### src/rtl/sym_pkg.sv
// ============================================================================
//  Module   : sym_pkg
//  Brief    : Shared types and constants for the answer stage.
//  Revision : 1.0
// ============================================================================
`default_nettype none

package sym_pkg;

    typedef enum logic [1:0] {
        IDLE   = 2'd0,
        ENTRY  = 2'd1,
        RESULT = 2'd2
    } ans_state_t;

    localparam logic [7:0] SEG_BLANK = 8'hFF;

    // Active-low {dp,g,f,e,d,c,b,a}; dp is always off
    localparam logic [7:0] SEG_DIGITS [10] = '{
        8'hC0, 8'hF9, 8'hA4, 8'hB0, 8'h99,
        8'h92, 8'h82, 8'hF8, 8'h80, 8'h90
    };

endpackage

`default_nettype wire

### src/rtl/seg7_decode.sv
// ============================================================================
//  Module   : seg7_decode
//  Brief    : BCD digit to active-low 7-segment pattern with blanking.
//  Revision : 1.0
// ============================================================================
`default_nettype none

module seg7_decode
    import sym_pkg::*;
(
    input  logic [3:0] digit,
    input  logic       blank,
    output logic [7:0] seg
);
    always_comb begin
        seg = SEG_BLANK;
        if (!blank && (digit <= 4'd9)) begin
            seg = SEG_DIGITS[digit];
        end
    end
endmodule

`default_nettype wire

### config.mk
export PLATFORM = asap7
export DESIGN_NAME = seg7_decode
export DESIGN_NICKNAME = d
export VERILOG_FILES = /design/src/rtl/sym_pkg.sv /design/src/rtl/seg7_decode.sv
export SDC_FILE = /design/constraint.sdc
export NUM_CORES = 1
export LEC_CHECK = 0
export ABC_AREA = 1
export BUFFER_PORTS_ARGS = -buffer_cell BUFx3_ASAP7_75t_R
export CAP_MARGIN = 20
export CORE_AREA = 1 1 5.1 5.3
export CORNER = BC
export DETAILED_ROUTE_END_ITERATION = 8
export DIE_AREA = 0 0 6.1 6.3
export PLACE_DENSITY_LB_ADDON = 0.08
export SLEW_MARGIN = 20
export SYNTH_ARGS = -nofsm -noshare
export SYNTH_HDL_FRONTEND = slang
export SYNTH_SLANG_ARGS = --single-unit
### constraint.sdc
# times in ps, capacitances in fF
create_clock -name vclk -period 116
set_input_delay 11.6 -clock vclk [all_inputs]
set_output_delay 11.6 -clock vclk [all_outputs]
set_load 5 [all_outputs]
# --- After elaboration in Yosys (flattened, before gate mapping) ---
# Memory sizes are Yosys's and may differ from the RTL's.
# Cells that the tools add are included.
classes:
  bitwise_logic: 1
  eq_ne: 0
  mul: 0
  addsub: 0
  n_shift: 0
  div_mod_pow: 0
  n_reduce_logical: 2
  magnitude_cmp: 2
  muxes: 3
op_table:
  columns: ["op", "count"]
  rows:
  - ["$mux W8", 3]
  - ["$ge A5 B5 Y1 const B", 1]
  - ["$not A4 Y5", 1]
  - ["$le A4 B4 Y1 const B", 1]
  - ["$logic_and A1 B1 Y1", 1]
  - ["$logic_not A1 Y1", 1]
totals:
  latch_bits: 0
  elab_cells: 9
  output_inout_bits: 8
  ramBits: 0
  mem_count: 1
  mem_bits_ro: 128
  ff_bits: 0
mem_list:
  columns: ["memory", "words", "width", "rd", "rd_clocked_by_memory_dff", "write_ports", "line_no", "rtl"]
  rows:
  - ["(name not given)", 16, 8, 1, 0, 0, "seg7_decode.sv:18", "seg = SEG_DIGITS[digit];"]

# --- Longest topological paths before layout ---
# Gate-level depths: netlist of run 1.
depth:
  ltp_word: 5
  ltp_mapped: 5

# --- Worst setup path before layout of run 1 ---
# No wires, ideal clock.
synth_timing:
  path_kind: "input to output"
  startpoint: "input port digit[1]"
  endpoint: "output port seg[0]"
  t_arrival_ps: 96.6
  setup_slack_ps: 7.8
  stages: 5
  path_buffers: 1
  cell_sequence: "BUFx6f -> INVx5 -> NAND2x2 -> AOI21x1 -> OAI21x1"
synth_via:
  elab_chain_len: 5
synth_lines:
  columns: ["item", "line_no", "rtl"]
  rows:
  - ["start, declared", "seg7_decode.sv:11", "input logic [3:0] digit,"]
  - ["$not A4 Y5 (not written as such)", "seg7_decode.sv:18", null]
  - ["$mem_v2 Z16 W8", null, null]
  - ["$mux W8 (not written as such) (2 in series)", "seg7_decode.sv:18", null]
  - ["$mux W8 *", "seg7_decode.sv:17", "if (!blank && (digit <= 4'd9)) begin"]
  - ["end, declared", "seg7_decode.sv:13", "output logic [7:0] seg"]
# Every way passes the cells marked *; elsewhere a longest branch is shown, timed or not. The select of a mux whose other input is x is not followed.

# --- Final worst setup path of run 1 ---
layout_timing:
  startpoint: "input port digit[1]"
  endpoint: "output port seg[1]"
# The elaborated chain is that of the path after synthesis.

==> results_dict.tcl, run 1 <==
set metrics [dict create \
    timing.final.crit_share_pct 95.7 \
    avgViaCountPerCell 4.07 \
    clockPowerShare_pct 0 \
    yosys_warnings 1 \
    tns_ps 0 \
    post_synth_inst_count 31 \
    max_clock_freq_ghz 9.00 \
    die_area_um2 38.4 \
    number_of_i_o_port_buffers 12 \
    area_of_the_mapped_netlist_um2 3.11 \
    intPower_mw 0.0295 \
    first_pass_iters 1 \
    timing.critical_path.from_type "input port" \
    remaining_drc_errors 0 \
    grt_setup_unrepaired "no" \
    synth_seq_area_share_pct 0 \
    setup.worst_path.class "in -> out" \
    seq_cells 0 \
    post-route-min-period_ps 111 \
    report.final.setup_viol 0 \
    tightest_pin_transition_ps 21.6 \
    gp_routability_congestion 0.459 \
    max-slew-margin-rel_pct 93.3 \
    run_status "finished clean" \
    die_w_um 6.10 \
    routed_wire_length_per_instance_um 0.934 \
    sequentialPowerShare_pct 0 \
    count_of_standard_cell_rows 15 \
    finalNetCount 53 \
    layout_cell_share_with_drive_strength_beyond_1_pct 52.2 \
    report.final.hold_viol_count 0 \
    detailroute.via_count 309 \
    power_switching_mw 0.0407 \
    crit_path_max_fanout 6 \
    pre_cts_ws_ps -4.31 \
    timing.critical_path.to_type "primary output" \
    synthesis.area_per_instance_um2 0.100 \
    post-synth-top-area-fraction_pct 26.3 \
    maximum_vdd_drop_uv 1930 \
    num-clock-buffers 0 \
    pin_count 13 \
    detail_route.iter0.violations 0 \
    final_core_util_pct 33.1 \
    synth_fa_ha_area_share_pct 0 \
    cellLeakagePower_nw 3.38 \
    compound_cell_area_share_of_the_yosys_netlist_pct 40.4 \
    antenna-diode-count 0 \
    route.antenna.remaining_nets 0 \
    grtUsageTotal_pct 2.34 \
    power_density_mw_per_mm2 12900 \
    switching_share_pct 58.0 \
    min_path_type "in -> out" \
    list_of_most_frequent_post_synthesis_cells "OAI21x1_ASAP7_75t_R, NAND2x1_ASAP7_75t_R, AOI21x1_ASAP7_75t_R, INVx1_ASAP7_75t_R, NOR2x1_ASAP7_75t_R" \
    xor_xnor_fraction_of_synth_area_pct 5.16 \
    die_height_um 6.30 \
    critical_path_arrival_ps 99 \
    synth_simple_gate_area_share_pct 34.7 \
    gr-total-overflow 0 \
    netlist-cell-type-count 14 \
    multi_input_comb_area_um2 2.55 \
    drv.max_cap_violation_count 0 \
    share_comb_of_total_power_pct 100.0 \
    total_half_perimeter_wirelength_after_legalization_and_detailed_placement_um 62.5 \
    effective_utilization_at_floorplan_pct 18.9 \
    layout.filler_cells 102 \
    worst_ep_required_time_ps 104 \
    maximum_number_of_pins_on_one_net_before_global_route_repair 7 \
    first_global_vias 287 \
    drt-total-wl_um 71 \
    synth.area.top_cells "OAI21x1_ASAP7_75t_R, NAND2x1_ASAP7_75t_R, AOI21x1_ASAP7_75t_R" \
    first_pass_grt_wire_length_um 123 \
    drv_slew 0 \
    area.sequential_um2 0 \
    synth_largest_area_cell "OAI21x1_ASAP7_75t_R" \
    combinational_family_with_the_most_area_after_synthesis "compound AO/OA/AOI/OAI gates" \
    syn_to_final_growth_pct 74.6 \
    postCtsHoldBufs 0 \
    yosysMostFrequentCell "OAI21x1_ASAP7_75t_R" \
    setup_slack_ps 4.94 \
    syn_nets 36 \
    fp.coreArea_um2 16.4 \
]
worst paths after layout:
check,start,to,depth (start not counted)
setup / recovery,digit[1],seg[1],6
hold / removal,digit[3],seg[1],3
worst max-delay path: stages:
cell,delay [ps]
BUFx3_ASAP7_75t_R,14
BUFx6f_ASAP7_75t_R,16
XOR2x2_ASAP7_75t_R,24
NAND2x1_ASAP7_75t_R,7
OAI21x1_ASAP7_75t_R,9
BUFx3_ASAP7_75t_R,17
power by group through the flow:
stage | Sequential (mW) | Combinational, mW | Clock [mW]
2_1_floorplan | 0 | 0.0441 | 0
3_3_place_gp | 0 | 0.0677 | 0
3_5_place_dp | 0 | 0.0677 | 0
4_1_cts | 0 | 0.0709 | 0
5_1_grt | 0 | 0.0730 | 0
6_report | 0 | 0.0702 | 0
layout make-up:
type | count | share of cell area [%]
Timing Repair Buffer | 17 | 29.6
Tie cell | 1 | 0.806
Inverter | 5 | 6.45
Multi-Input combinational cell | 23 | 47.0
Tap cell | 30 | 16.1
logic make-up (layout without fill, tap and decap cells):
family	after synthesis	in the layout
buffers and inverters	7	22
and+or+nand+nor	11	11
xor gates and xnor gates	1	1
other	1	1
AOI/OAI and AO/OA	11	11
cell usage in the layout, fill, tap and decap left out, drive strengths merged:
cell,n
XOR2,1
AND2,1
BUF,17
INV,5
AOI21,3
NOR2,3
AO21,1
TIEHI,1
NAND2,7
OAI21,7
metrics by stage:
| step | std cells | total power [mW] | hold WS (ps) | instance area (µm²) |
|---|---|---|---|---|
| 5_1_grt | 76 | 0.0730 | 60.6 | 5.42 |
| 3_5_place_dp | 75 | 0.0677 | 59.8 | 5.22 |
| 6_report | 76 | 0.0702 | 60.0 | 5.42 |
| 4_1_cts | 77 | 0.0709 | 59.6 | 5.45 |
| 3_3_place_gp | 75 | 0.0677 | 60.0 | 5.22 |
| 2_1_floorplan | 31 | 0.0441 | 36.7 | 3.11 |
routing by layer:
metal | part of all wire (%) | vias up | wire length, µm | track usage, %
M7 | 0 | - | 0 | 0
M6 | 0 | 0 | 0 | 0
M5 | 4.2 | 0 | 3 | 0.435
M4 | 8.5 | 7 | 6 | 0.688
M3 | 48 | 15 | 34 | 4.88
M2 | 37 | 161 | 26 | 5.29
M1 | - | 126 | - | -
what timing repair did:
action                     CTS  global route
pin swaps                    1             2
cloned                       0             0
setup endpoints to repair    5             2
resized for setup            0             1
setup buffers                2             0
Power figures use the tool's default switching activity.
==> inputs of run 2 (changes only) <==
Settings changed: ABC_AREA 1 to unset, BUFFER_PORTS_ARGS -buffer_cell BUFx3_ASAP7_75t_R to -buffer_cell BUFx2_ASAP7_75t_R.
==> run 2 against run 1 <==
Against the previous run:
- global-route usage grew 0.17 points
- area after synthesis is the same
- utilization grew 0.089 points
- non-clock buffer count grew 5
- final cell count grew 5.3%
==> results_dict.tcl, run 2 <==
set metrics [dict create \
    run_status "finished clean" \
    syn_to_final_growth_pct 75.1 \
    post-synth-top-area-fraction_pct 28.2 \
    setup.worst_path.class "in -> out" \
    synth_seq_area_share_pct 0 \
    timing.final.crit_share_pct 96.4 \
    switching_share_pct 50.0 \
    final_core_util_pct 33.2 \
    post-cts-setup-buffer-count 0 \
    critical_path_buf_inv_count 2 \
    crit_path_max_fanout 5 \
    drv.max_cap_violation_count 0 \
    yosys_warnings 1 \
    die_area_um2 38.4 \
    die_w_um 6.10 \
    hold_end "seg[3]" \
    first_global_vias 368 \
    post_layout_nonfiller_instances 80 \
    drv_slew 0 \
    report.final.setup_viol 0 \
    seq_cells 0 \
    share_comb_of_total_power_pct 100.0 \
    worst_ep_required_time_ps 104 \
    fp.coreArea_um2 16.4 \
    pin_count 13 \
    tns_ps 0 \
    area.sequential_um2 0 \
    timing.critical_path.cells "BUFx3, OR2x2, AO21x1, AO221x2, BUFx6f" \
    gp_routability_congestion 0.476 \
    final_area_um2 5.44 \
    max-slew-margin-rel_pct 94.0 \
    power_density_mw_per_mm2 12100 \
    m3_length_um 37 \
    count_of_standard_cell_rows 15 \
    m4RoutedLength_um 8 \
    grt_setup_unrepaired "no" \
    synth.area.top_cells "AO21x1_ASAP7_75t_R, BUFx6f_ASAP7_75t_R, OAI21x1_ASAP7_75t_R" \
    synthesis.area_per_instance_um2 0.0971 \
    sum_of_routed_wire_segments_on_m2_um 24 \
    pre_cts_ws_ps -8.42 \
    crit_path_top_delay_cell "AO221x2_ASAP7_75t_R" \
    clockPowerShare_pct 0 \
    dp_cells 80 \
    post-route-min-period_ps 112 \
    tightest_pin_transition_ps 19.1 \
    maximum_number_of_pins_on_one_net_before_global_route_repair 9 \
    syn_nets 37 \
    routed_wire_length_per_instance_um 0.938 \
    crit_path_max_incr_delay_ps 25 \
    top_signal_layer_used "M5" \
    final.hold.worst_slack_ps 66.8 \
    remaining_drc_errors 0 \
    first_pass_iters 1 \
    first_pass_grt_wire_length_um 135 \
    synth_largest_area_cell "AO21x1_ASAP7_75t_R" \
    antenna-diode-count 0 \
    maximum_vdd_drop_uv 1180 \
    timing.hold.worst_path_depth 3 \
    yosysMostFrequentCell "AO21x1_ASAP7_75t_R" \
    timing.critical_path.to_type "primary output" \
    grtUsageTotal_pct 2.52 \
    critical_path_arrival_ps 100 \
    min_path_type "in -> out" \
    effective_utilization_at_floorplan_pct 18.9 \
    timing.critical_path.from_type "input port" \
    report.final.hold_viol_count 0 \
    number_of_i_o_port_buffers 12 \
    die_height_um 6.30 \
    power_switching_mw 0.0330 \
    post_synth_inst_count 32 \
    layout_cell_share_with_drive_strength_beyond_1_pct 60.0 \
    num-clock-buffers 0 \
    gr-total-overflow 0 \
    list_of_most_frequent_post_synthesis_cells "AO21x1_ASAP7_75t_R, BUFx6f_ASAP7_75t_R" \
    area_of_the_mapped_netlist_um2 3.11 \
    setup_slack_ps 4.15 \
    netlist-cell-type-count 16 \
    min_from "blank" \
    layout.filler_cells 93 \
    detailroute.via_count 340 \
    postCtsHoldBufs 0 \
    finalNetCount 57 \
    total_half_perimeter_wirelength_after_legalization_and_detailed_placement_um 69.4 \
    max_clock_freq_ghz 8.94 \
    drt-total-wl_um 75 \
    route.antenna.remaining_nets 0 \
    sequentialPowerShare_pct 0 \
    power_total_mw 0.0659 \
    intPower_mw 0.0330 \
    cp_top_family "compound AO/OA/AOI/OAI gates" \
    detailed_place.area_um2 5.22 \
    most-common-layout-cells "BUFx3_ASAP7_75t_R, AO21x1_ASAP7_75t_R, BUFx2_ASAP7_75t_R" \
    detail_route.iter0.violations 0 \
    cellLeakagePower_nw 3.33 \
    avgViaCountPerCell 4.25 \
    most_frequent_standard_cell_in_the_layout_excluding_fill_and_tap_cells "BUFx3_ASAP7_75t_R" \
]
-- run 2: cell count changes in the layout (fill, tap and decap cells not counted), moves of 2 or more --
cell and change:
INVx1_ASAP7_75t_R -2, AO21x1_ASAP7_75t_R +9, NAND2x2_ASAP7_75t_R -3, NAND2x1_ASAP7_75t_R -2, OR2x2_ASAP7_75t_R +2, OAI21x1_ASAP7_75t_R -5, NOR2x1_ASAP7_75t_R -2, AOI21x1_ASAP7_75t_R -3
BUFx2_ASAP7_75t_R +6
-- run 2: final cells by class --
cell class / instances / area (µm²) / area share, %
Multi-Input combinational cell: 25 / 2.46 / 45.3
Timing Repair Buffer: 22 / 1.95 / 35.9
Tap cell: 30 / 0.875 / 16.1
Inverter: 2 / 0.102 / 1.88
Tie cell: 1 / 0.0437 / 0.804
-- run 2: worst max path at each step --
stage	cells past startpoint	slack, ps	startpoint	endpoint
2_1_floorplan	4	14	digit[2]	seg[5]
3_3_place_gp	5	-8	digit[1]	seg[5]
3_5_place_dp	5	-8	digit[1]	seg[5]
4_1_cts	5	0.2	digit[1]	seg[5]
5_1_grt	5	0.6	digit[2]	seg[5]
6_report	5	4	digit[2]	seg[5]
-- run 2: cell families after synthesis --
kind of cell,count (synthesis),share of synthesized area (%)
AOI/OAI and AO/OA,15,48.8
and+or+nand+nor,10,30.5
buffers and inverters,6,19.2
other,1,1.41
-- run 2: power by group through the flow --
stage	combinational (mW)	clock [mW]	sequential, mW
floorplan	0.0440	0	0
detailed placement	0.0627	0	0
global route	0.0686	0	0
global placement	0.0625	0	0
finish	0.0659	0	0
CTS	0.0652	0	0
-- run 2: per-layer routing --
layer / global-route usage [%] / vias up
M6: 0 / 0
M3: 5.37 / 20
M4: 1.03 / 7
M1: - / 146
M2: 4.88 / 167
M5: 0.871 / 0
M7: 0 / -
-- run 2: timing repair --
item | CTS | global route
cloned | 0 | 0
pin swaps | 1 | 2
resized for setup | 7 | 4
endpoints found under the setup margin | 6 | 4
==> inputs of run 3 (changes only) <==
--- a/config.mk
+++ b/config.mk
@@ -6,4 +6,5 @@
 export NUM_CORES = 1
 export LEC_CHECK = 0
+export ABC_AREA = 1
 export BUFFER_PORTS_ARGS = -buffer_cell BUFx2_ASAP7_75t_R
 export CAP_MARGIN = 20
==> constraint.sdc (replaced) <==
# times in ps, capacitances in fF
create_clock -name vclk -period 116
set_input_delay 11.6 -clock vclk [all_inputs]
set_output_delay 11.6 -clock vclk [all_outputs]
set_load 1 [all_outputs]
==> run 3 against run 2 <==
Against the previous run:
- global-route usage shrank 0.17 points
- fmax grew 0.65%
- sequential share of layout area is the same
- final cell count shrank 6.3%
==> results_dict.tcl, run 3 (synthesis gave the netlist of run 1 again) <==
set metrics [dict create \
    run_status "finished clean" \
    first_pass_grt_wire_length_um 123 \
    area.sequential_um2 0 \
    number_of_i_o_port_buffers 12 \
    die_w_um 6.10 \
    antenna-diode-count 0 \
    num-clock-buffers 0 \
    crit_path_top_delay_cell "XOR2x2_ASAP7_75t_R" \
    globalRoutem2Util_pct 5.19 \
    layout_cell_share_with_drive_strength_beyond_1_pct 51.1 \
    timing.critical_path.to_type "primary output" \
    pre_cts_ws_ps -4.51 \
    postCtsHoldBufs 0 \
    grt_util_m3_pct 4.80 \
    die_height_um 6.30 \
    dp_cells 75 \
    report.final.hold_viol_count 0 \
    gp_routability_congestion 0.461 \
    gr-max-usage-layer "M2" \
    cp_top_family "buffers and inverters" \
    crit_path_max_incr_delay_ps 24 \
    maximum_vdd_drop_uv 1180 \
    total_half_perimeter_wirelength_after_legalization_and_detailed_placement_um 62.8 \
    detailed_place.area_um2 4.99 \
    tightest_pin_transition_ps 21.9 \
    fp.coreArea_um2 16.4 \
    power_density_mw_per_mm2 10400 \
    effective_utilization_at_floorplan_pct 18.9 \
    finalNetCount 52 \
    tns_ps 0 \
    count_of_standard_cell_rows 15 \
    layout.filler_cells 97 \
    first_pass_iters 1 \
    route.antenna.remaining_nets 0 \
    max_clock_freq_ghz 9.00 \
    detail_route.iter0.violations 0 \
    most-common-layout-cells "BUFx2_ASAP7_75t_R, OAI21x1_ASAP7_75t_R, NAND2x1_ASAP7_75t_R" \
    avgViaCountPerCell 3.91 \
    hold_end "seg[1]" \
    report.final.setup_viol 0 \
    min_from "digit[3]" \
    critical_path_arrival_ps 100 \
    worst_ep_required_time_ps 104 \
    routed_wire_length_per_instance_um 0.893 \
    timing.final.crit_share_pct 95.8 \
    timing.hold.worst_path_depth 3 \
    remaining_drc_errors 0 \
    timing.critical_path.cells "BUFx2, BUFx6f, XOR2x2, NAND2x1, OAI21x1, BUFx2" \
    groute.layer.m4.usage_pct 0.917 \
    cellLeakagePower_nw 2.98 \
    setup.worst_path.class "in -> out" \
    syn_to_final_growth_pct 66.2 \
    pin_count 13 \
    maximum_number_of_pins_on_one_net_before_global_route_repair 8 \
    timing.critical_path.from_type "input port" \
    grt_setup_unrepaired "no" \
    first_global_vias 314 \
    gr-total-overflow 0 \
    final_area_um2 5.16 \
    drt-total-wl_um 67 \
    critical_path_buf_inv_count 3 \
    drv.max_cap_violation_count 0 \
    die_area_um2 38.4 \
    max-slew-margin-rel_pct 93.2 \
    min_path_type "in -> out" \
    detailroute.via_count 293 \
    most_frequent_standard_cell_in_the_layout_excluding_fill_and_tap_cells "BUFx2_ASAP7_75t_R" \
    setup_slack_ps 4.87 \
    drv_slew 0 \
    post_layout_nonfiller_instances 75 \
    seq_cells 0 \
    crit_path_frequent_cell "BUFx2_ASAP7_75t_R" \
    post-route-min-period_ps 111 \
    crit_path_max_fanout 6 \
    grtUsageTotal_pct 2.34 \
]
-- run 3: report_power, final --
group	total [mW]	internal, mW	switching (mW)
registers	0	0	0
clock network	0	0	0
logic	0.0538	0.0243	0.0295
-- run 3: how the worst max path moves through the flow --
stage                  start     end  slack, ps  cells past startpoint
CTS                 digit[1]  seg[1]        0.7                      6
floorplan           digit[1]  seg[0]         21                      5
finish              digit[1]  seg[1]          5                      6
global route        digit[2]  seg[6]        0.6                      7
global placement    digit[2]  seg[3]         -3                      6
detailed placement  digit[2]  seg[0]         -5                      6
-- run 3: what timing repair did --
item,CTS,global route
setup buffers,1,0
endpoints found under the setup margin,5,5
resized for setup,0,3
pin swaps,1,2
-- run 3: layer usage --
| layer | share of wire [%] | vias up | wire length, µm |
|---|---|---|---|
| M1 | - | 123 | - |
| M4 | 9.0 | 9 | 6 |
| M7 | 0 | - | 0 |
| M3 | 49 | 15 | 33 |
| M5 | 3.0 | 0 | 2 |
| M6 | 0 | 0 | 0 |
| M2 | 37 | 146 | 25 |
-- run 3: area by class of cell --
cell class	count	area, µm²	area share, %
Multi-Input combinational cell	23	2.55	49.4
Timing Repair Buffer	16	1.34	26.0
Tap cell	30	0.875	16.9
Inverter	5	0.350	6.78
Tie cell	1	0.0437	0.847
-- run 3: through the flow --
stage                     util, %  power, mW  hold WS (ps)
after global routing         31.5     0.0570          60.8
after CTS                    31.3     0.0540          59.5
after global placement       30.4     0.0519          59.5
after floorplan                 -     0.0337          28.7
after detailed placement     30.4     0.0520          59.6
final                        31.5     0.0538          58.9
